<file path="config.mk">
export PLATFORM = asap7
export DESIGN_NAME = green_house_ctrl
export DESIGN_NICKNAME = d
export VERILOG_FILES = /design/src/rtl/green_house_ctrl.sv
export SDC_FILE = /design/constraint.sdc
export NUM_CORES = 1
export LEC_CHECK = 0
export ABC_AREA = 1
export BUFFER_PORTS_ARGS = -buffer_cell BUFx4_ASAP7_75t_R
export CAP_MARGIN = 20
export CORE_AREA = 1 1 9.9 13.7
export CORNER = TC
export CTS_BUF_LIST = BUFx8_ASAP7_75t_R
export CTS_CLUSTER_SIZE = 16
export DETAILED_ROUTE_END_ITERATION = 6
export DIE_AREA = 0 0 10.9 14.7
export GPL_ROUTABILITY_DRIVEN = 0
export GPL_TIMING_DRIVEN = 0
export PLACE_DENSITY = 0.86
export SYNTH_ARGS = -nofsm -noshare
export SYNTH_HDL_FRONTEND = slang
export SYNTH_SLANG_ARGS = --single-unit
</file>
<file path="constraint.sdc">
# times in ps, capacitances in fF
create_clock -name clk -period 480 [get_ports clk]
set_input_delay 48 -clock clk [delete_from_list [all_inputs] [get_ports clk]]
set_output_delay 48 -clock clk [all_outputs]
set_load 10 [all_outputs]
</file>
<file path="src/rtl/green_house_ctrl.sv">
// green_house_ctrl: greenhouse climate (avg temp, heater/vent/lamp/humidifier hysteresis), timed pH dosing and door FSM with fault; sensors in, registered actuator drives out
module green_house_ctrl #(
    parameter int N_TEMP        = 4,
    parameter int W             = 8,
    parameter int TEMP_LO       = 25,
    parameter int TEMP_HI       = 40,
    parameter int TEMP_HYST     = 2,
    parameter int LIGHT_ON      = 200,
    parameter int LIGHT_HYST    = 10,
    parameter int HUM_ON        = 50,
    parameter int HUM_HYST      = 5,
    parameter int PH_LO         = 50,
    parameter int PH_HI         = 60,
    parameter int DOSE_CYCLES   = 4,
    parameter int SETTLE_CYCLES = 16,
    parameter int HOLD_CYCLES   = 100,
    parameter int TRAVEL_CYCLES = 50
) (
    input  logic                  clk,
    input  logic                  rst_n,
    input  logic [N_TEMP*W-1:0]   tempSen,
    input  logic [W-1:0]          phSen,
    input  logic [W-1:0]          lightSen,
    input  logic [W-1:0]          humiditySen,
    input  logic                  doorPIRIn,
    input  logic                  doorPIROut,
    input  logic                  doorOpenMax,
    input  logic                  doorCloseMax,
    output logic [W-1:0]          temp,
    output logic                  heater,
    output logic                  ventilator,
    output logic                  light,
    output logic                  humidityGenerator,
    output logic                  addAlkali,
    output logic                  addAcidic,
    output logic                  doorOpen,
    output logic                  doorClose,
    output logic                  doorFault
);
    localparam int LG = $clog2(N_TEMP);
    localparam int SW = W + LG;
    localparam int PW = $clog2((DOSE_CYCLES > SETTLE_CYCLES ? DOSE_CYCLES : SETTLE_CYCLES) + 1);
    localparam int DW = $clog2((HOLD_CYCLES > TRAVEL_CYCLES ? HOLD_CYCLES : TRAVEL_CYCLES) + 1);
    typedef logic [W:0] cmp_t;
    localparam cmp_t T_LO_SET = cmp_t'(TEMP_LO);
    localparam cmp_t T_LO_CLR = cmp_t'(TEMP_LO + TEMP_HYST);
    localparam cmp_t T_HI_SET = cmp_t'(TEMP_HI);
    localparam cmp_t T_HI_CLR = cmp_t'(TEMP_HI - TEMP_HYST);
    localparam cmp_t L_SET    = cmp_t'(LIGHT_ON);
    localparam cmp_t L_CLR    = cmp_t'(LIGHT_ON + LIGHT_HYST);
    localparam cmp_t H_SET    = cmp_t'(HUM_ON);
    localparam cmp_t H_CLR    = cmp_t'(HUM_ON + HUM_HYST);
    localparam cmp_t P_LO     = cmp_t'(PH_LO);
    localparam cmp_t P_HI     = cmp_t'(PH_HI);
    localparam logic [PW-1:0] DOSE_M1   = PW'(DOSE_CYCLES - 1);
    localparam logic [PW-1:0] SETTLE_M1 = PW'(SETTLE_CYCLES - 1);
    localparam logic [DW-1:0] HOLD_N    = DW'(HOLD_CYCLES);
    localparam logic [DW-1:0] TRAV_M1   = DW'(TRAVEL_CYCLES - 1);

    typedef enum logic [1:0] {P_IDLE, P_DOSE, P_SETTLE} p_state_t;
    typedef enum logic [2:0] {D_CLOSED, D_OPENING, D_HOLD, D_CLOSING, D_FAULT} d_state_t;

    logic [SW-1:0] sum_d, sum_q;
    logic [W-1:0]  ph1_d, ph1_q, light1_d, light1_q, hum1_d, hum1_q, ph2_d, ph2_q, temp_d, temp_q;
    logic          heater_d, heater_q, vent_d, vent_q, lamp_d, lamp_q, hum_d, hum_q;
    p_state_t      p_state_d, p_state_q;
    logic [PW-1:0] p_cnt_d, p_cnt_q;
    logic          alk_d, alk_q, acid_d, acid_q, ph_low, ph_high, p_eval;
    d_state_t      d_state_d, d_state_q;
    logic [DW-1:0] trav_d, trav_q, hold_d, hold_q;
    logic          open_d, open_q, close_d, close_q, fault_d, fault_q, pir;

    always_comb begin
        sum_d = '0;
        for (int i = 0; i < N_TEMP; i++) sum_d = sum_d + SW'(tempSen[i*W +: W]);
        ph1_d    = phSen;
        light1_d = lightSen;
        hum1_d   = humiditySen;
    end

    always_comb begin
        temp_d   = sum_q[SW-1:LG];
        heater_d = ({1'b0, temp_d} < T_LO_SET) ? 1'b1 : ({1'b0, temp_d} >= T_LO_CLR) ? 1'b0 : heater_q;
        vent_d   = ({1'b0, temp_d} > T_HI_SET) ? 1'b1 : ({1'b0, temp_d} <= T_HI_CLR) ? 1'b0 : vent_q;
        lamp_d   = ({1'b0, light1_q} < L_SET) ? 1'b1 : ({1'b0, light1_q} >= L_CLR) ? 1'b0 : lamp_q;
        hum_d    = ({1'b0, hum1_q} < H_SET) ? 1'b1 : ({1'b0, hum1_q} >= H_CLR) ? 1'b0 : hum_q;
        ph2_d    = ph1_q;
    end

    // The last settle cycle evaluates the band directly so a persistent
    // excursion re-doses with exactly SETTLE_CYCLES low cycles in between.
    always_comb begin
        p_state_d = p_state_q;
        alk_d     = alk_q;
        acid_d    = acid_q;
        p_cnt_d   = (p_cnt_q == '0) ? '0 : p_cnt_q - 1'b1;
        ph_low    = {1'b0, ph2_q} < P_LO;
        ph_high   = {1'b0, ph2_q} > P_HI;
        p_eval    = (p_state_q == P_IDLE) || (p_state_q == P_SETTLE && p_cnt_q == '0);
        if (p_eval) begin
            p_state_d = (ph_low || ph_high) ? P_DOSE : P_IDLE;
            p_cnt_d   = DOSE_M1;
            alk_d     = ph_low;
            acid_d    = ph_high;
        end else if (p_state_q == P_DOSE && p_cnt_q == '0) begin
            p_state_d = P_SETTLE;
            p_cnt_d   = SETTLE_M1;
            alk_d     = 1'b0;
            acid_d    = 1'b0;
        end
    end

    always_comb begin
        pir       = doorPIRIn | doorPIROut;
        d_state_d = d_state_q;
        trav_d    = (trav_q == '0) ? '0 : trav_q - 1'b1;
        hold_d    = (hold_q == '0) ? '0 : hold_q - 1'b1;
        case (d_state_q)
            D_CLOSED: if (pir) begin
                d_state_d = D_OPENING;
                trav_d    = TRAV_M1;
            end
            D_OPENING: if (doorOpenMax) begin
                d_state_d = D_HOLD;
                hold_d    = HOLD_N;
            end else if (trav_q == '0) d_state_d = D_FAULT;
            D_HOLD: if (pir) hold_d = HOLD_N;
            else if (hold_q == '0) begin
                d_state_d = D_CLOSING;
                trav_d    = TRAV_M1;
            end
            D_CLOSING: if (pir) begin
                d_state_d = D_OPENING;
                trav_d    = TRAV_M1;
            end else if (doorCloseMax) d_state_d = D_CLOSED;
            else if (trav_q == '0) d_state_d = D_FAULT;
            D_FAULT: if (doorCloseMax && !doorOpenMax) d_state_d = D_CLOSED;
            default: d_state_d = D_FAULT;
        endcase
        if (doorOpenMax && doorCloseMax) d_state_d = D_FAULT;
        open_d  = d_state_d == D_OPENING;
        close_d = d_state_d == D_CLOSING;
        fault_d = fault_q | (d_state_d == D_FAULT);
    end

    always_ff @(posedge clk or negedge rst_n)
        if (!rst_n) begin
            sum_q     <= '0;
            ph1_q     <= '0;
            light1_q  <= '0;
            hum1_q    <= '0;
            ph2_q     <= '0;
            temp_q    <= '0;
            heater_q  <= 1'b0;
            vent_q    <= 1'b0;
            lamp_q    <= 1'b0;
            hum_q     <= 1'b0;
            p_state_q <= P_IDLE;
            p_cnt_q   <= '0;
            alk_q     <= 1'b0;
            acid_q    <= 1'b0;
            d_state_q <= D_CLOSED;
            trav_q    <= '0;
            hold_q    <= '0;
            open_q    <= 1'b0;
            close_q   <= 1'b0;
            fault_q   <= 1'b0;
        end else begin
            sum_q     <= sum_d;
            ph1_q     <= ph1_d;
            light1_q  <= light1_d;
            hum1_q    <= hum1_d;
            ph2_q     <= ph2_d;
            temp_q    <= temp_d;
            heater_q  <= heater_d;
            vent_q    <= vent_d;
            lamp_q    <= lamp_d;
            hum_q     <= hum_d;
            p_state_q <= p_state_d;
            p_cnt_q   <= p_cnt_d;
            alk_q     <= alk_d;
            acid_q    <= acid_d;
            d_state_q <= d_state_d;
            trav_q    <= trav_d;
            hold_q    <= hold_d;
            open_q    <= open_d;
            close_q   <= close_d;
            fault_q   <= fault_d;
        end

    assign temp              = temp_q;
    assign heater            = heater_q;
    assign ventilator        = vent_q;
    assign light             = lamp_q;
    assign humidityGenerator = hum_q;
    assign addAlkali         = alk_q;
    assign addAcidic         = acid_q;
    assign doorOpen          = open_q;
    assign doorClose         = close_q;
    assign doorFault         = fault_q;
endmodule

</file>
==> Yosys cells after proc, flatten, opt, wreduce, memory -nomap -nowiden <==
Cells that the tools add are included.
{ "classes": {"n_addsub": 6, "reduce_logical": 18, "n_eq_ne": 9, "mux": 36, "n_lt_le_gt_ge": 10, "bitwise": 2} }
{ "ops": {"columns": ["cell", "n"], "rows": [
  ["$mux 7", 7],
  ["$pmux 7 s2", 2],
  ["$mux 3", 9],
  ["$gt 8x6->1 const B", 2],
  ["$lt 8x6->1 const B", 2],
  ["$mux 5", 3],
  ["$pmux 3 s5", 1],
  ["$logic_not 7->1", 2],
  ["$sub 7x1->7 const B", 2],
  ["$mux 1", 12],
  ["$add 10x8->10", 1],
  ["$add 9x8->10", 1],
  ["$reduce_bool 2->1", 5],
  ["$add 8x8->9", 1],
  ["$eq 3x2->1 const B", 3],
  ["$ge 8x5->1 const B", 1],
  ["$ge 8x6->1 const B", 1],
  ["$ge 8x8->1 const B", 1],
  ["$le 8x6->1 const B", 1],
  ["$lt 8x5->1 const B", 1],
  ["$lt 8x8->1 const B", 1],
  ["$eq 3x1->1 const B", 2],
  ["$eq 3x3->1 const B", 2],
  ["$logic_not 5->1", 1],
  ["other kinds (11)", 17]
]} }
{ "totals": {"word_cells": 101, "output_inout_bits": 17, "ff_bits": 83} }

==> Depth between registers and ports, before layout <==
Gate-level depths: netlist of run 1.
{ "depth": {"ltp_word": 8, "mapped_depth": 11, "depth_no_buf": 11} }

==> Least setup slack after synthesis of run 1 <==
No wires, ideal clock.
{ "synth_path": {"path_kind": "input to register", "from": "input port tempSen[10]", "to": "register sum_q[7]", "arrival_time_ps": 332.1, "t_required_ps": 461.1, "slack_ps": 129.0, "setup_ps": 18.9, "stages": 7, "cell_sequence": "FAx1 > INVx1 > FAx1 > FAx1 > AO21x1 > AOI21x1 > XNOR2x2"} }
{ "synth_between": {"elab_chain_cells": 3} }
{ "synth_lines": {"columns": ["item", "line_no", "source"], "rows": [
  ["from (decl)", "21", "input logic [N_TEMP*W-1:0] tempSen,"],
  ["$add 8x8->9", "75", "for (int i = 0; i < N_TEMP; i++) sum_d = sum_d + SW'(tempSen[i*W +: W]);"],
  ["$add 9x8->10", "75", null],
  ["$add 10x8->10", "75", null],
  ["via sum_d[7]", "63", "logic [SW-1:0] sum_d, sum_q;"],
  ["to (signal assigned)", "169", "sum_q <= sum_d;"],
  ["to (decl)", "63", null]
]} }
The timed path passes the listed nets, and every way through them passes these cells.
A chain may end at the register's enable or synchronous reset.

==> Worst setup path after layout of run 1 <==
{ "layout_path": {"from": "input port tempSen[2]", "to": "register sum_q[7]"} }
Same word-level chain as after synthesis.

==> results of run 1 <==
## layout make-up
class / instances / share of cell area, %
sequential: 80 / 41.6
multi-input combinational: 172 / 28.5
timing repair buffer: 100 / 13.1
inverter: 87 / 5.30
tie: 80 / 4.80
tap: 92 / 3.68
clock buffer: 9 / 2.16
clock inverter: 7 / 0.799
buffer: 1 / 0.0999
## power groups by stage
stage	Combinational (mW)	Sequential, mW	Clock (mW)
6_report	0.356	0.298	0.142
5_1_grt	0.372	0.302	0.151
4_1_cts	0.355	0.299	0.144
3_5_place_dp	0.354	0.303	0
3_3_place_gp	0.349	0.300	0
2_1_floorplan	0.291	0.297	0
## placed cells by master, fill, tap and decap left out, types with 9 or more instances in the layout
master / netlist / final
XOR2x2_ASAP7_75t_R: 13 / 13
BUFx8_ASAP7_75t_R: 0 / 9
OAI21x1_ASAP7_75t_R: 13 / 13
NOR2x1_ASAP7_75t_R: 24 / 24
BUFx2_ASAP7_75t_R: 1 / 24
FAx1_ASAP7_75t_R: 16 / 16
AND3x1_ASAP7_75t_R: 12 / 12
BUFx4_ASAP7_75t_R: 0 / 77
AO21x1_ASAP7_75t_R: 20 / 20
NAND2x1_ASAP7_75t_R: 15 / 15
TIEHIx1_ASAP7_75t_R: 1 / 80
INVx1_ASAP7_75t_R: 83 / 84
AOI21x1_ASAP7_75t_R: 11 / 11
DFFASRHQNx1_ASAP7_75t_R: 80 / 80
## logic make-up after synthesis
kind of cell / count (synthesis)
adder cells (fa/ha/maj): 17
AO/OA/AOI/OAI: 57
other: 1
buffers and inverters: 88
AND/OR/NAND/NOR: 79
XOR/XNOR: 19
flip-flops: 80
## worst reg2reg max path, stage delays in order, from the launching register on
cell and delay, ps:
DFFASRHQNx1_ASAP7_75t_R 80, NAND3x2_ASAP7_75t_R 39, NOR3x2_ASAP7_75t_R 27, NAND2x2_ASAP7_75t_R 21, NOR2x1_ASAP7_75t_R 18, AOI21x1_ASAP7_75t_R 19, NAND2x1_ASAP7_75t_R 21, NOR2x1_ASAP7_75t_R 14
## routing by layer
| metal | wire, um | GRT usage, % |
|---|---|---|
| M7 | 0 | 0 |
| M6 | 0 | 0 |
| M2 | 246 | 11.9 |
| M3 | 436 | 14.0 |
| M5 | 32 | 2.72 |
| M4 | 88 | 3.52 |
## through the flow
stage | hold slack, ps | power (mW) | utilization [%]
6_report | 16.3 | 0.797 | 66.3
3_5_place_dp | 47.4 | 0.657 | 62.8
2_1_floorplan | 26.8 | 0.588 | -
3_3_place_gp | 46.6 | 0.650 | 62.8
4_1_cts | 1.06 | 0.797 | 64.8
5_1_grt | 15.6 | 0.826 | 66.3
## timing repair
item | CTS | global route
hold buffers | 0 | 23
gates resized for setup | 0 | 0
endpoints found under the hold margin | 0 | 23
## sequential cells by signal, indices dropped and copies added, names as in the netlist, 5 cells and up
name      count
ph1_q         8
temp          8
hum1_q        8
ph2_q         8
trav_q        7
sum_q         8
light1_q      7
p_cnt_q       5
hold_q        7
## how the worst min path moves through the flow
stage / endpoint / cells past startpoint / startpoint
4_1_cts: ph1_q[0]$_DFF_PN0_ / 1 / phSen[0]
5_1_grt: ph1_q[0]$_DFF_PN0_ / 2 / phSen[0]
6_report: hold_q[2]$_DFF_PN0_ / 1 / rst_n
2_1_floorplan: addAcidic$_DFFE_PN0P_ / 0 / rst_n
3_3_place_gp: ph2_q[5]$_DFF_PN0_ / 1 / ph1_q[5]$_DFF_PN0_
3_5_place_dp: ph2_q[0]$_DFF_PN0_ / 1 / ph1_q[0]$_DFF_PN0_
==> metrics.txt, run 1 <==
# TYPE chip_impl_metric gauge
chip_impl_info{name="run_status",value="finished clean"} 1
chip_impl_info{name="start_kind",value="input pin"} 1
chip_impl_metric{name="die_height",unit="um"} 14.7
chip_impl_metric{name="worst-path-stages",unit=""} 8
chip_impl_info{name="cell_with_the_largest_stage_delay_on_the_worst_path",value="FAx1_ASAP7_75t_R"} 1
chip_impl_metric{name="grt_pass1_wl",unit="mm"} 1.36
chip_impl_metric{name="worst_ir_drop_vdd",unit="mV"} 2.89
chip_impl_metric{name="ff_latch_area",unit="um^2"} 30.3
chip_impl_metric{name="nFillCells",unit=""} 504
chip_impl_metric{name="via_count_of_the_first_global_routing_pass",unit=""} 3234
chip_impl_metric{name="finalHoldViolCount",unit=""} 0
chip_impl_metric{name="postLayoutSetupSlackWorst",unit="ps"} 125
chip_impl_metric{name="number_of_drc_markers_in_iteration_0",unit=""} 92
chip_impl_info{name="timing.rr.start",value="hold_q[0]$_DFF_PN0_"} 1
chip_impl_metric{name="rrSetupSlack",unit="ps"} 222
chip_impl_metric{name="synthDominantCellAreaShare",unit="%"} 55.0
chip_impl_info{name="critical_path.top_delay_family",value="adder cells"} 1
chip_impl_metric{name="slew_viol_final",unit=""} 0
chip_impl_metric{name="cp_peak_stage_delay",unit="ps"} 113
chip_impl_metric{name="power.internal",unit="uW"} 482
chip_impl_info{name="cp-endpoint",value="sum_q[7]$_DFF_PN0_"} 1
chip_impl_metric{name="synth_simple_gate_area_share",unit="%"} 14.8
chip_impl_metric{name="cts_setup_buffers",unit=""} 0
chip_impl_metric{name="syn-mean-instance-area",unit="um^2"} 0.162
chip_impl_metric{name="design_area",unit="um^2"} 73.0
chip_impl_info{name="synth_flop_cell",value="DFFASRHQNx1_ASAP7_75t_R"} 1
chip_impl_metric{name="postSynth.asyncResetShare",unit="%"} 100
chip_impl_metric{name="syn_inst_count",unit=""} 341
chip_impl_metric{name="num_antenna_cells",unit=""} 0
chip_impl_metric{name="switching_power",unit="uW"} 314
chip_impl_info{name="combinational_family_with_the_most_area_after_synthesis",value="simple AND/OR/NAND/NOR gates"} 1
chip_impl_metric{name="final_min_period_over_clock_period",unit="%"} 74.0
chip_impl_info{name="clock_tree_from_tritoncts",value="done"} 1
chip_impl_metric{name="post_route_cells_drive_above_1_share",unit="%"} 30.8
chip_impl_metric{name="setup_violations",unit=""} 0
chip_impl_metric{name="global_route.usage.total",unit="%"} 6.56
chip_impl_metric{name="placement.cell_area",unit="um^2"} 69.1
chip_impl_metric{name="maximum_number_of_pins_on_one_net_before_global_route_repair",unit=""} 81
chip_impl_metric{name="dp.cells",unit=""} 589
chip_impl_info{name="hold_path.class",value="in -> async"} 1
chip_impl_metric{name="core_area",unit="um^2"} 110
chip_impl_metric{name="drtPass1Iterations",unit=""} 4
chip_impl_info{name="ys_top_cells_by_count",value="INVx1_ASAP7_75t_R, DFFASRHQNx1_ASAP7_75t_R, NOR2x1_ASAP7_75t_R, AO21x1_ASAP7_75t_R, FAx1_ASAP7_75t_R"} 1
chip_impl_metric{name="yosysWarningCount",unit=""} 1
chip_impl_metric{name="number_of_register_bits_inferred_by_synthesis",unit=""} 80
chip_impl_info{name="critPathKind",value="in -> reg"} 1
chip_impl_metric{name="ant_nets",unit=""} 0
chip_impl_metric{name="design.final.nets",unit=""} 609
chip_impl_info{name="cp-end-kind",value="flop"} 1
chip_impl_metric{name="swShare",unit="%"} 39.5
chip_impl_info{name="root_buffer_selected_by_cts",value="BUFx8_ASAP7_75t_R"} 1
chip_impl_metric{name="cell_count_final_fillers_out",unit=""} 628
chip_impl_metric{name="portBuffers",unit=""} 77
chip_impl_metric{name="reg2reg_depth",unit=""} 7
chip_impl_metric{name="max_slew.worst_pin.slew",unit="ps"} 210
chip_impl_metric{name="yosys.area_share.adder",unit="%"} 6.16
chip_impl_metric{name="worst_ep_required_time",unit="ps"} 514
chip_impl_metric{name="static-leakage-power",unit="nW"} 45.9
chip_impl_metric{name="crit_buf_inv",unit=""} 2
chip_impl_metric{name="synth_compound_gate_area_share",unit="%"} 11.3
chip_impl_info{name="worstPathCellList",value="BUFx4, FAx1, INVx1, FAx1, FAx1, AO21x1, AOI21x1, XNOR2x2"} 1
chip_impl_info{name="synthDominantAreaCellType",value="DFFASRHQNx1_ASAP7_75t_R"} 1
chip_impl_metric{name="vias",unit=""} 3307
chip_impl_metric{name="area_growth_syn_to_layout",unit="%"} 32.3
chip_impl_metric{name="wl",unit="um"} 804
chip_impl_metric{name="floorplan.die_area",unit="um^2"} 160
chip_impl_metric{name="post_synth_instance_area",unit="um^2"} 55.1
chip_impl_metric{name="timing.max_slew.rel_slack",unit="%"} 34.3
chip_impl_metric{name="achievable_freq",unit="GHz"} 2.82
chip_impl_metric{name="grt_remaining_overflow",unit=""} 0
chip_impl_metric{name="detailedPlace.worstSlack",unit="ps"} 73.8
chip_impl_metric{name="count_of_unique_library_cells_instantiated_by_yosys",unit=""} 29
chip_impl_metric{name="cellPowerDensity",unit="mW/mm^2"} 10900
chip_impl_metric{name="power.sequential.fraction",unit="%"} 37.5
chip_impl_info{name="synth_area_leaders",value="DFFASRHQNx1_ASAP7_75t_R, INVx1_ASAP7_75t_R, FAx1_ASAP7_75t_R, NOR2x1_ASAP7_75t_R, XOR2x2_ASAP7_75t_R"} 1
chip_impl_metric{name="drt-vias-per-instance",unit=""} 5.27
chip_impl_metric{name="fin_skew",unit="ps"} 3.29
chip_impl_metric{name="clock_sinks",unit=""} 80
chip_impl_metric{name="cts_inserted_buffers",unit=""} 9
chip_impl_info{name="startpoint",value="tempSen[2]"} 1
chip_impl_metric{name="wl_per_cell",unit="um"} 1.28
chip_impl_metric{name="num_io_pins",unit=""} 79
chip_impl_info{name="cell_with_the_most_instances_after_synthesis",value="INVx1_ASAP7_75t_R"} 1
chip_impl_metric{name="comb_power_share",unit="%"} 44.7
chip_impl_metric{name="clock_path_buffers",unit=""} 2
chip_impl_metric{name="route.detailed.drc",unit=""} 0
chip_impl_metric{name="die_width",unit="um"} 10.9
chip_impl_metric{name="effective_utilization_at_floorplan",unit="%"} 50.1
chip_impl_metric{name="synth-seq-area-share",unit="%"} 55.0
chip_impl_metric{name="fin_setup_tns",unit="ps"} 0
chip_impl_metric{name="clockPowerShare",unit="%"} 17.9
chip_impl_metric{name="worst-path-max-fanout",unit=""} 3
chip_impl_info{name="grt_setup_unrepaired",value="no"} 1
chip_impl_info{name="cp_common_cell",value="FAx1_ASAP7_75t_R"} 1
chip_impl_metric{name="core.rowCount",unit=""} 46
chip_impl_metric{name="period_minus_slack",unit="ps"} 355
chip_impl_metric{name="cts.htree.levels",unit=""} 3
chip_impl_info{name="r2r_end",value="trav_q[3]$_DFF_PN0_"} 1
chip_impl_metric{name="clkLatencyLatePin",unit="ps"} 53
chip_impl_metric{name="crit_arrival",unit="ps"} 389
chip_impl_metric{name="clk_pin_slew_worst_paths",unit="ps"} 17
chip_impl_metric{name="synthXorXnorAreaFrac",unit="%"} 5.53
chip_impl_metric{name="maxCapViolCount",unit=""} 0
chip_impl_metric{name="post-dp-hpwl",unit="um"} 661
chip_impl_metric{name="footprint_of_the_multi_input_gates",unit="um^2"} 20.8
(Power assumes the default switching activity.)
==> run 2: changes to the inputs <==
==> constraint.sdc (replaced) <==
# times in ps, capacitances in fF
create_clock -name clk -period 350 [get_ports clk]
set_input_delay 35 -clock clk [delete_from_list [all_inputs] [get_ports clk]]
set_output_delay 35 -clock clk [all_outputs]
set_load 10 [all_outputs]
==> run 2 against run 1 <==
Compared with the run above: routed wire length fell by 1.1%; cell count unchanged; sequential share of layout area unchanged; total power up 37%; first-iteration DRC count is 16% lower; clock power up 37%; core utilization is the same; register-to-register slack got worse by 130 ps.
==> metrics.txt, run 2 (same netlist as run 1, synthesis figures left out) <==
# TYPE chip_impl_metric gauge
chip_impl_metric{name="effective_utilization_at_floorplan",unit="%"} 50.1
chip_impl_metric{name="cts_setup_buffers",unit=""} 0
chip_impl_metric{name="clock_sinks",unit=""} 80
chip_impl_metric{name="wl_m4",unit="um"} 94
chip_impl_metric{name="crit_buf_inv",unit=""} 2
chip_impl_metric{name="drtPass1Iterations",unit=""} 4
chip_impl_info{name="worstPathCellList",value="BUFx4, FAx1, INVx1, FAx1, FAx1, AO21x1, AOI21x1, XNOR2x2"} 1
chip_impl_info{name="root_buffer_selected_by_cts",value="BUFx8_ASAP7_75t_R"} 1
chip_impl_metric{name="core_area",unit="um^2"} 110
chip_impl_metric{name="area_growth_syn_to_layout",unit="%"} 32.3
chip_impl_metric{name="die_width",unit="um"} 10.9
chip_impl_metric{name="num_io_pins",unit=""} 79
chip_impl_metric{name="floorplan.die_area",unit="um^2"} 160
chip_impl_metric{name="cp_peak_stage_delay",unit="ps"} 113
chip_impl_metric{name="post_cts.resized_instances",unit=""} 0
chip_impl_metric{name="design_area",unit="um^2"} 73.0
chip_impl_metric{name="setup_violations",unit=""} 0
chip_impl_info{name="start_kind",value="input pin"} 1
chip_impl_metric{name="clkLatencyLatePin",unit="ps"} 53
chip_impl_metric{name="fin_skew",unit="ps"} 3.29
chip_impl_metric{name="worst_ir_drop_vdd",unit="mV"} 4.11
chip_impl_metric{name="wl_per_cell",unit="um"} 1.27
chip_impl_info{name="critPathKind",value="in -> reg"} 1
chip_impl_metric{name="worst_ep_required_time",unit="ps"} 384
chip_impl_metric{name="cts_hold_buf",unit=""} 23
chip_impl_metric{name="maxCapViolCount",unit=""} 0
chip_impl_info{name="run_status",value="finished clean"} 1
chip_impl_metric{name="period_minus_slack",unit="ps"} 342
chip_impl_metric{name="crit_arrival",unit="ps"} 376
chip_impl_info{name="grt_setup_unrepaired",value="no"} 1
chip_impl_info{name="cp-end-kind",value="flop"} 1
chip_impl_metric{name="worst-path-max-fanout",unit=""} 3
chip_impl_metric{name="wl",unit="um"} 795
chip_impl_info{name="highest_count_cells_in_the_layout_ignoring_fill_and_taps",value="INVx1_ASAP7_75t_R, DFFASRHQNx1_ASAP7_75t_R, TIEHIx1_ASAP7_75t_R, BUFx4_ASAP7_75t_R"} 1
chip_impl_info{name="cp_common_cell",value="FAx1_ASAP7_75t_R"} 1
chip_impl_metric{name="detailedPlace.worstSlack",unit="ps"} -43.2
chip_impl_metric{name="number_of_drc_markers_in_iteration_0",unit=""} 77
chip_impl_metric{name="design.final.nets",unit=""} 609
chip_impl_metric{name="cts.htree.levels",unit=""} 3
chip_impl_metric{name="drt-vias-per-instance",unit=""} 5.26
chip_impl_metric{name="static-leakage-power",unit="nW"} 45.9
chip_impl_info{name="hold_path.class",value="in -> reg"} 1
chip_impl_metric{name="finalHoldViolCount",unit=""} 0
chip_impl_info{name="cell_with_the_largest_stage_delay_on_the_worst_path",value="FAx1_ASAP7_75t_R"} 1
chip_impl_metric{name="clock_path_buffers",unit=""} 2
chip_impl_metric{name="postLayoutSetupSlackWorst",unit="ps"} 7.97
chip_impl_metric{name="ant_nets",unit=""} 0
chip_impl_info{name="final_common_cell",value="INVx1_ASAP7_75t_R"} 1
chip_impl_metric{name="cts_inserted_buffers",unit=""} 9
chip_impl_metric{name="final_min_period_over_clock_period",unit="%"} 97.7
chip_impl_metric{name="routed_m2_length",unit="um"} 239
chip_impl_metric{name="route.detailed.drc",unit=""} 0
chip_impl_metric{name="maximum_number_of_pins_on_one_net_before_global_route_repair",unit=""} 81
chip_impl_metric{name="placement.cell_area",unit="um^2"} 69.1
chip_impl_metric{name="post-dp-hpwl",unit="um"} 661
chip_impl_info{name="critical_path.top_delay_family",value="adder cells"} 1
chip_impl_metric{name="die_height",unit="um"} 14.7
chip_impl_metric{name="portBuffers",unit=""} 77
chip_impl_metric{name="post_route_cells_drive_above_1_share",unit="%"} 30.8
chip_impl_metric{name="grt_remaining_overflow",unit=""} 0
chip_impl_metric{name="via_count_of_the_first_global_routing_pass",unit=""} 3357
chip_impl_metric{name="slew_viol_final",unit=""} 0
chip_impl_info{name="clock_tree_from_tritoncts",value="done"} 1
chip_impl_metric{name="cellPowerDensity",unit="mW/mm^2"} 15000
chip_impl_metric{name="timing.max_slew.rel_slack",unit="%"} 38.5
chip_impl_metric{name="max_slew.worst_pin.slew",unit="ps"} 197
chip_impl_metric{name="grt_pass1_wl",unit="mm"} 1.41
chip_impl_metric{name="vias",unit=""} 3306
chip_impl_metric{name="global_route.usage.total",unit="%"} 6.76
chip_impl_metric{name="num_antenna_cells",unit=""} 0
chip_impl_metric{name="core.rowCount",unit=""} 46
chip_impl_metric{name="clk_pin_slew_worst_paths",unit="ps"} 17
chip_impl_metric{name="achievable_freq",unit="GHz"} 2.92
chip_impl_metric{name="m3_wirelength",unit="um"} 430
## run 2: cell type report
class | instances | area [um^2]
tie | 80 | 3.50
inverter | 87 | 3.86
tap | 92 | 2.68
fill | 512 | 37.0
clock inverter | 7 | 0.583
multi-input combinational | 172 | 20.8
clock buffer | 9 | 1.57
timing repair buffer | 100 | 9.54
buffer | 1 | 0.0729
sequential | 80 | 30.3
## run 2: per-layer routing
layer,share of wire (%),global-route usage [%]
M3,54,14.9
M6,0,0
M7,0,0
M5,3.9,2.61
M2,30,12.0
M4,12,3.52
## run 2: worst paths after layout
kind | from | end | slack, ps | cells after the start
max | tempSen[2] | sum_q[7]$_DFF_PN0_ | 8 | 8
min | lightSen[3] | light1_q[3]$_DFF_PN0_ | 6 | 2
max reg2reg | hold_q[0]$_DFF_PN0_ | trav_q[3]$_DFF_PN0_ | 93 | 7
min reg2reg | ph1_q[7]$_DFF_PN0_ | ph2_q[7]$_DFF_PN0_ | 46 | 1
max in group asynchronous | rst_n | ph1_q[3]$_DFF_PN0_ | 290 | 1
min in group asynchronous | rst_n | hold_q[0]$_DFF_PN0_ | 7 | 1
## run 2: power by group
part | switching, mW | leakage [nW] | internal (mW) | total, mW
Sequential | 0.0620 | 14.2 | 0.347 | 0.409
Clock | 0.0981 | 2.81 | 0.0967 | 0.195
Combinational | 0.270 | 28.9 | 0.218 | 0.488
## run 2: metrics by stage
| stage | hold slack (ps) | power, mW | utilization [%] | cells | setup TNS (ps) |
|---|---|---|---|---|---|
| 2_1_floorplan | 13.8 | 0.807 | - | 420 | 0 |
| 3_3_place_gp | 46.6 | 0.891 | 62.8 | 589 | -88.9 |
| 3_5_place_dp | 47.4 | 0.901 | 62.8 | 589 | -119 |
| 4_1_cts | 5.19 | 1.10 | 66.3 | 628 | 0 |
| 5_1_grt | 2.56 | 1.13 | 66.3 | 628 | 0 |
| 6_report | 6.13 | 1.09 | 66.3 | 628 | 0 |
==> run 3: changes to the inputs <==
--- a/config.mk
+++ b/config.mk
@@ -8,15 +8,15 @@
 export ABC_AREA = 1
 export BUFFER_PORTS_ARGS = -buffer_cell BUFx4_ASAP7_75t_R
 export CAP_MARGIN = 20
-export CORE_AREA = 1 1 9.9 13.7
+export CORE_AREA = 1 1 10.5 14.4
 export CORNER = TC
 export CTS_BUF_LIST = BUFx8_ASAP7_75t_R
 export CTS_CLUSTER_SIZE = 16
 export DETAILED_ROUTE_END_ITERATION = 6
-export DIE_AREA = 0 0 10.9 14.7
+export DIE_AREA = 0 0 11.5 15.4
 export GPL_ROUTABILITY_DRIVEN = 0
 export GPL_TIMING_DRIVEN = 0
-export PLACE_DENSITY = 0.86
+export PLACE_DENSITY = 0.79
 export SYNTH_ARGS = -nofsm -noshare
 export SYNTH_HDL_FRONTEND = slang
 export SYNTH_SLANG_ARGS = --single-unit
==> run 3 against run 2 <==
Compared with the run above: clock power increased by 5%; critical path depth increased by 2; global-route usage decreased by 0.60 points; first-iteration DRC count increased by 19%; highest routed layer unchanged; clock skew increased by 0.16 ps; sequential power about the same; via count decreased by 0.88%.
==> metrics.txt, run 3 (same netlist as run 1, synthesis figures left out) <==
# TYPE chip_impl_metric gauge
chip_impl_info{name="final_common_cell",value="INVx1_ASAP7_75t_R"} 1
chip_impl_metric{name="finalHoldViolCount",unit=""} 0
chip_impl_info{name="root_buffer_selected_by_cts",value="BUFx8_ASAP7_75t_R"} 1
chip_impl_metric{name="clock_path_buffers",unit=""} 2
chip_impl_metric{name="drtPass1Iterations",unit=""} 2
chip_impl_metric{name="achievable_freq",unit="GHz"} 3.15
chip_impl_metric{name="max_slew.worst_pin.slew",unit="ps"} 208
chip_impl_metric{name="cts.htree.levels",unit=""} 3
chip_impl_info{name="run_status",value="finished clean"} 1
chip_impl_metric{name="setup_violations",unit=""} 0
chip_impl_metric{name="num_io_pins",unit=""} 79
chip_impl_metric{name="core.rowCount",unit=""} 49
chip_impl_info{name="cp-end-kind",value="flop"} 1
chip_impl_metric{name="number_of_drc_markers_in_iteration_0",unit=""} 92
chip_impl_metric{name="die_height",unit="um"} 15.4
chip_impl_info{name="grt_setup_unrepaired",value="no"} 1
chip_impl_metric{name="num_antenna_cells",unit=""} 0
chip_impl_metric{name="detailedPlace.worstSlack",unit="ps"} -46.4
chip_impl_metric{name="cellPowerDensity",unit="mW/mm^2"} 15100
chip_impl_info{name="worstPathCellList",value="BUFx4, FAx1, INVx1, FAx1, OR3x1, BUFx2, FAx1, AO21x1, AOI21x1, XNOR2x2"} 1
chip_impl_metric{name="clkLatencyLatePin",unit="ps"} 54
chip_impl_metric{name="effective_utilization_at_floorplan",unit="%"} 44.1
chip_impl_metric{name="cts_inserted_buffers",unit=""} 9
chip_impl_metric{name="finalHoldWorstSlack",unit="ps"} 4.54
chip_impl_metric{name="rrSetupSlack",unit="ps"} 90
chip_impl_metric{name="ant_nets",unit=""} 0
chip_impl_metric{name="period_minus_slack",unit="ps"} 317
chip_impl_info{name="start_kind",value="input pin"} 1
chip_impl_metric{name="worst-path-max-fanout",unit=""} 3
chip_impl_metric{name="fin_skew",unit="ps"} 3.45
chip_impl_metric{name="cp_peak_stage_delay",unit="ps"} 75
chip_impl_metric{name="clock_sinks",unit=""} 80
chip_impl_metric{name="m3_wirelength",unit="um"} 441
chip_impl_metric{name="post-layout-total-power",unit="mW"} 1.11
chip_impl_metric{name="floorplan.die_area",unit="um^2"} 177
chip_impl_info{name="hold_path.class",value="in -> reg"} 1
chip_impl_metric{name="final_min_period_over_clock_period",unit="%"} 90.6
chip_impl_info{name="cell_with_the_largest_stage_delay_on_the_worst_path",value="FAx1_ASAP7_75t_R"} 1
chip_impl_metric{name="via_count_of_the_first_global_routing_pass",unit=""} 3419
chip_impl_metric{name="route.detailed.drc",unit=""} 0
chip_impl_metric{name="post_route_cells_drive_above_1_share",unit="%"} 31.2
chip_impl_metric{name="vias",unit=""} 3277
chip_impl_info{name="top_layer_used",value="M5"} 1
chip_impl_metric{name="clk_pin_slew_worst_paths",unit="ps"} 18
chip_impl_metric{name="design.final.nets",unit=""} 611
chip_impl_metric{name="area_growth_syn_to_layout",unit="%"} 33.2
chip_impl_info{name="highest_count_cells_in_the_layout_ignoring_fill_and_taps",value="INVx1_ASAP7_75t_R, DFFASRHQNx1_ASAP7_75t_R, TIEHIx1_ASAP7_75t_R, BUFx4_ASAP7_75t_R"} 1
chip_impl_metric{name="wl_m4",unit="um"} 82
chip_impl_metric{name="cell_count_final_fillers_out",unit=""} 636
chip_impl_metric{name="dp.cells",unit=""} 595
chip_impl_metric{name="static-leakage-power",unit="nW"} 46.3
chip_impl_metric{name="postLayoutSetupSlackWorst",unit="ps"} 32.7
chip_impl_metric{name="wl",unit="um"} 812
chip_impl_metric{name="wl_per_cell",unit="um"} 1.28
chip_impl_metric{name="worst_ir_drop_vdd",unit="mV"} 4.29
chip_impl_metric{name="post-dp-hpwl",unit="um"} 674
chip_impl_metric{name="grt_remaining_overflow",unit=""} 0
chip_impl_metric{name="drt-vias-per-instance",unit=""} 5.15
chip_impl_metric{name="die_width",unit="um"} 11.5
chip_impl_metric{name="maximum_number_of_pins_on_one_net_before_global_route_repair",unit=""} 81
chip_impl_metric{name="slew_viol_final",unit=""} 0
chip_impl_info{name="cp_common_cell",value="FAx1_ASAP7_75t_R"} 1
chip_impl_metric{name="routed_m2_length",unit="um"} 250
chip_impl_metric{name="worst_ep_required_time",unit="ps"} 386
chip_impl_metric{name="portBuffers",unit=""} 77
chip_impl_metric{name="crit_arrival",unit="ps"} 353
chip_impl_metric{name="post_cts.resized_instances",unit=""} 0
chip_impl_metric{name="core_area",unit="um^2"} 125
chip_impl_metric{name="grt_pass1_wl",unit="mm"} 1.46
chip_impl_metric{name="timing.max_slew.rel_slack",unit="%"} 35.0
chip_impl_info{name="critPathKind",value="in -> reg"} 1
chip_impl_metric{name="maxCapViolCount",unit=""} 0
chip_impl_metric{name="fin_setup_tns",unit="ps"} 0
chip_impl_info{name="clock_tree_from_tritoncts",value="done"} 1
chip_impl_metric{name="global_route.usage.total",unit="%"} 6.16
[run 3: cell types whose count changed in the layout (fill, tap and decap cells not counted), sizes merged]
cell  change
BUF       +2
[run 3: final cells by class]
class | instances | area (um^2)
Buffer | 1 | 0.0729
Clock buffer | 9 | 1.57
Clock inverter | 7 | 0.685
Fill cell | 617 | 51.6
Inverter | 87 | 3.86
Multi-Input combinational cell | 172 | 20.8
Sequential cell | 80 | 30.3
Tap cell | 98 | 2.86
Tie cell | 80 | 3.50
Timing Repair Buffer | 102 | 9.71
[run 3: metal layers]
layer,track usage [%],up-vias
M7,0,-
M6,0,0
M5,2.70,0
M4,2.63,35
M3,13.2,142
M2,11.7,1796
M1,-,1304
[run 3: power breakdown]
part | internal, mW | switching (mW) | leakage (nW) | total [mW]
Clock | 0.0990 | 0.106 | 2.99 | 0.205
Combinational | 0.220 | 0.273 | 29.1 | 0.493
Sequential | 0.347 | 0.0633 | 14.2 | 0.410
[run 3: worst max-delay path, delay by kind of cell]
kind	cells	cell delay [ps]
buffers and inverters	3	64
AOI/OAI and AO/OA	2	50
and+or+nand+nor	1	32
xor gates and xnor gates	1	29
adders and majority gates	3	141
[run 3: metrics by stage]
| stage | cell area (um^2) | util (%) |
|---|---|---|
| floorplan | 58.6 | - |
| global placement | 69.3 | 55.4 |
| detailed placement | 69.3 | 55.4 |
| CTS | 73.2 | 58.6 |
| global route | 73.4 | 58.7 |
| finish | 73.4 | 58.7 |
[run 3: repair_timing]
item | CTS | global route
hold buffers | 23 | 0
endpoints found under the setup margin | 0 | 1
setup buffers | 0 | 2
endpoints found under the hold margin | 23 | 0
[run 3: final timing paths]
path,from,endpoint,cells past startpoint
worst max-delay path,tempSen[1],sum_q[7]$_DFF_PN0_,10
max in group asynchronous,rst_n,sum_q[9]$_DFF_PN0_,1
min in group asynchronous,rst_n,hold_q[6]$_DFF_PN0_,1
worst max register to register,hold_q[0]$_DFF_PN0_,trav_q[3]$_DFF_PN0_,7
worst min-delay path,phSen[6],ph1_q[6]$_DFF_PN0_,2
worst min register to register,ph1_q[2]$_DFF_PN0_,ph2_q[2]$_DFF_PN0_,1
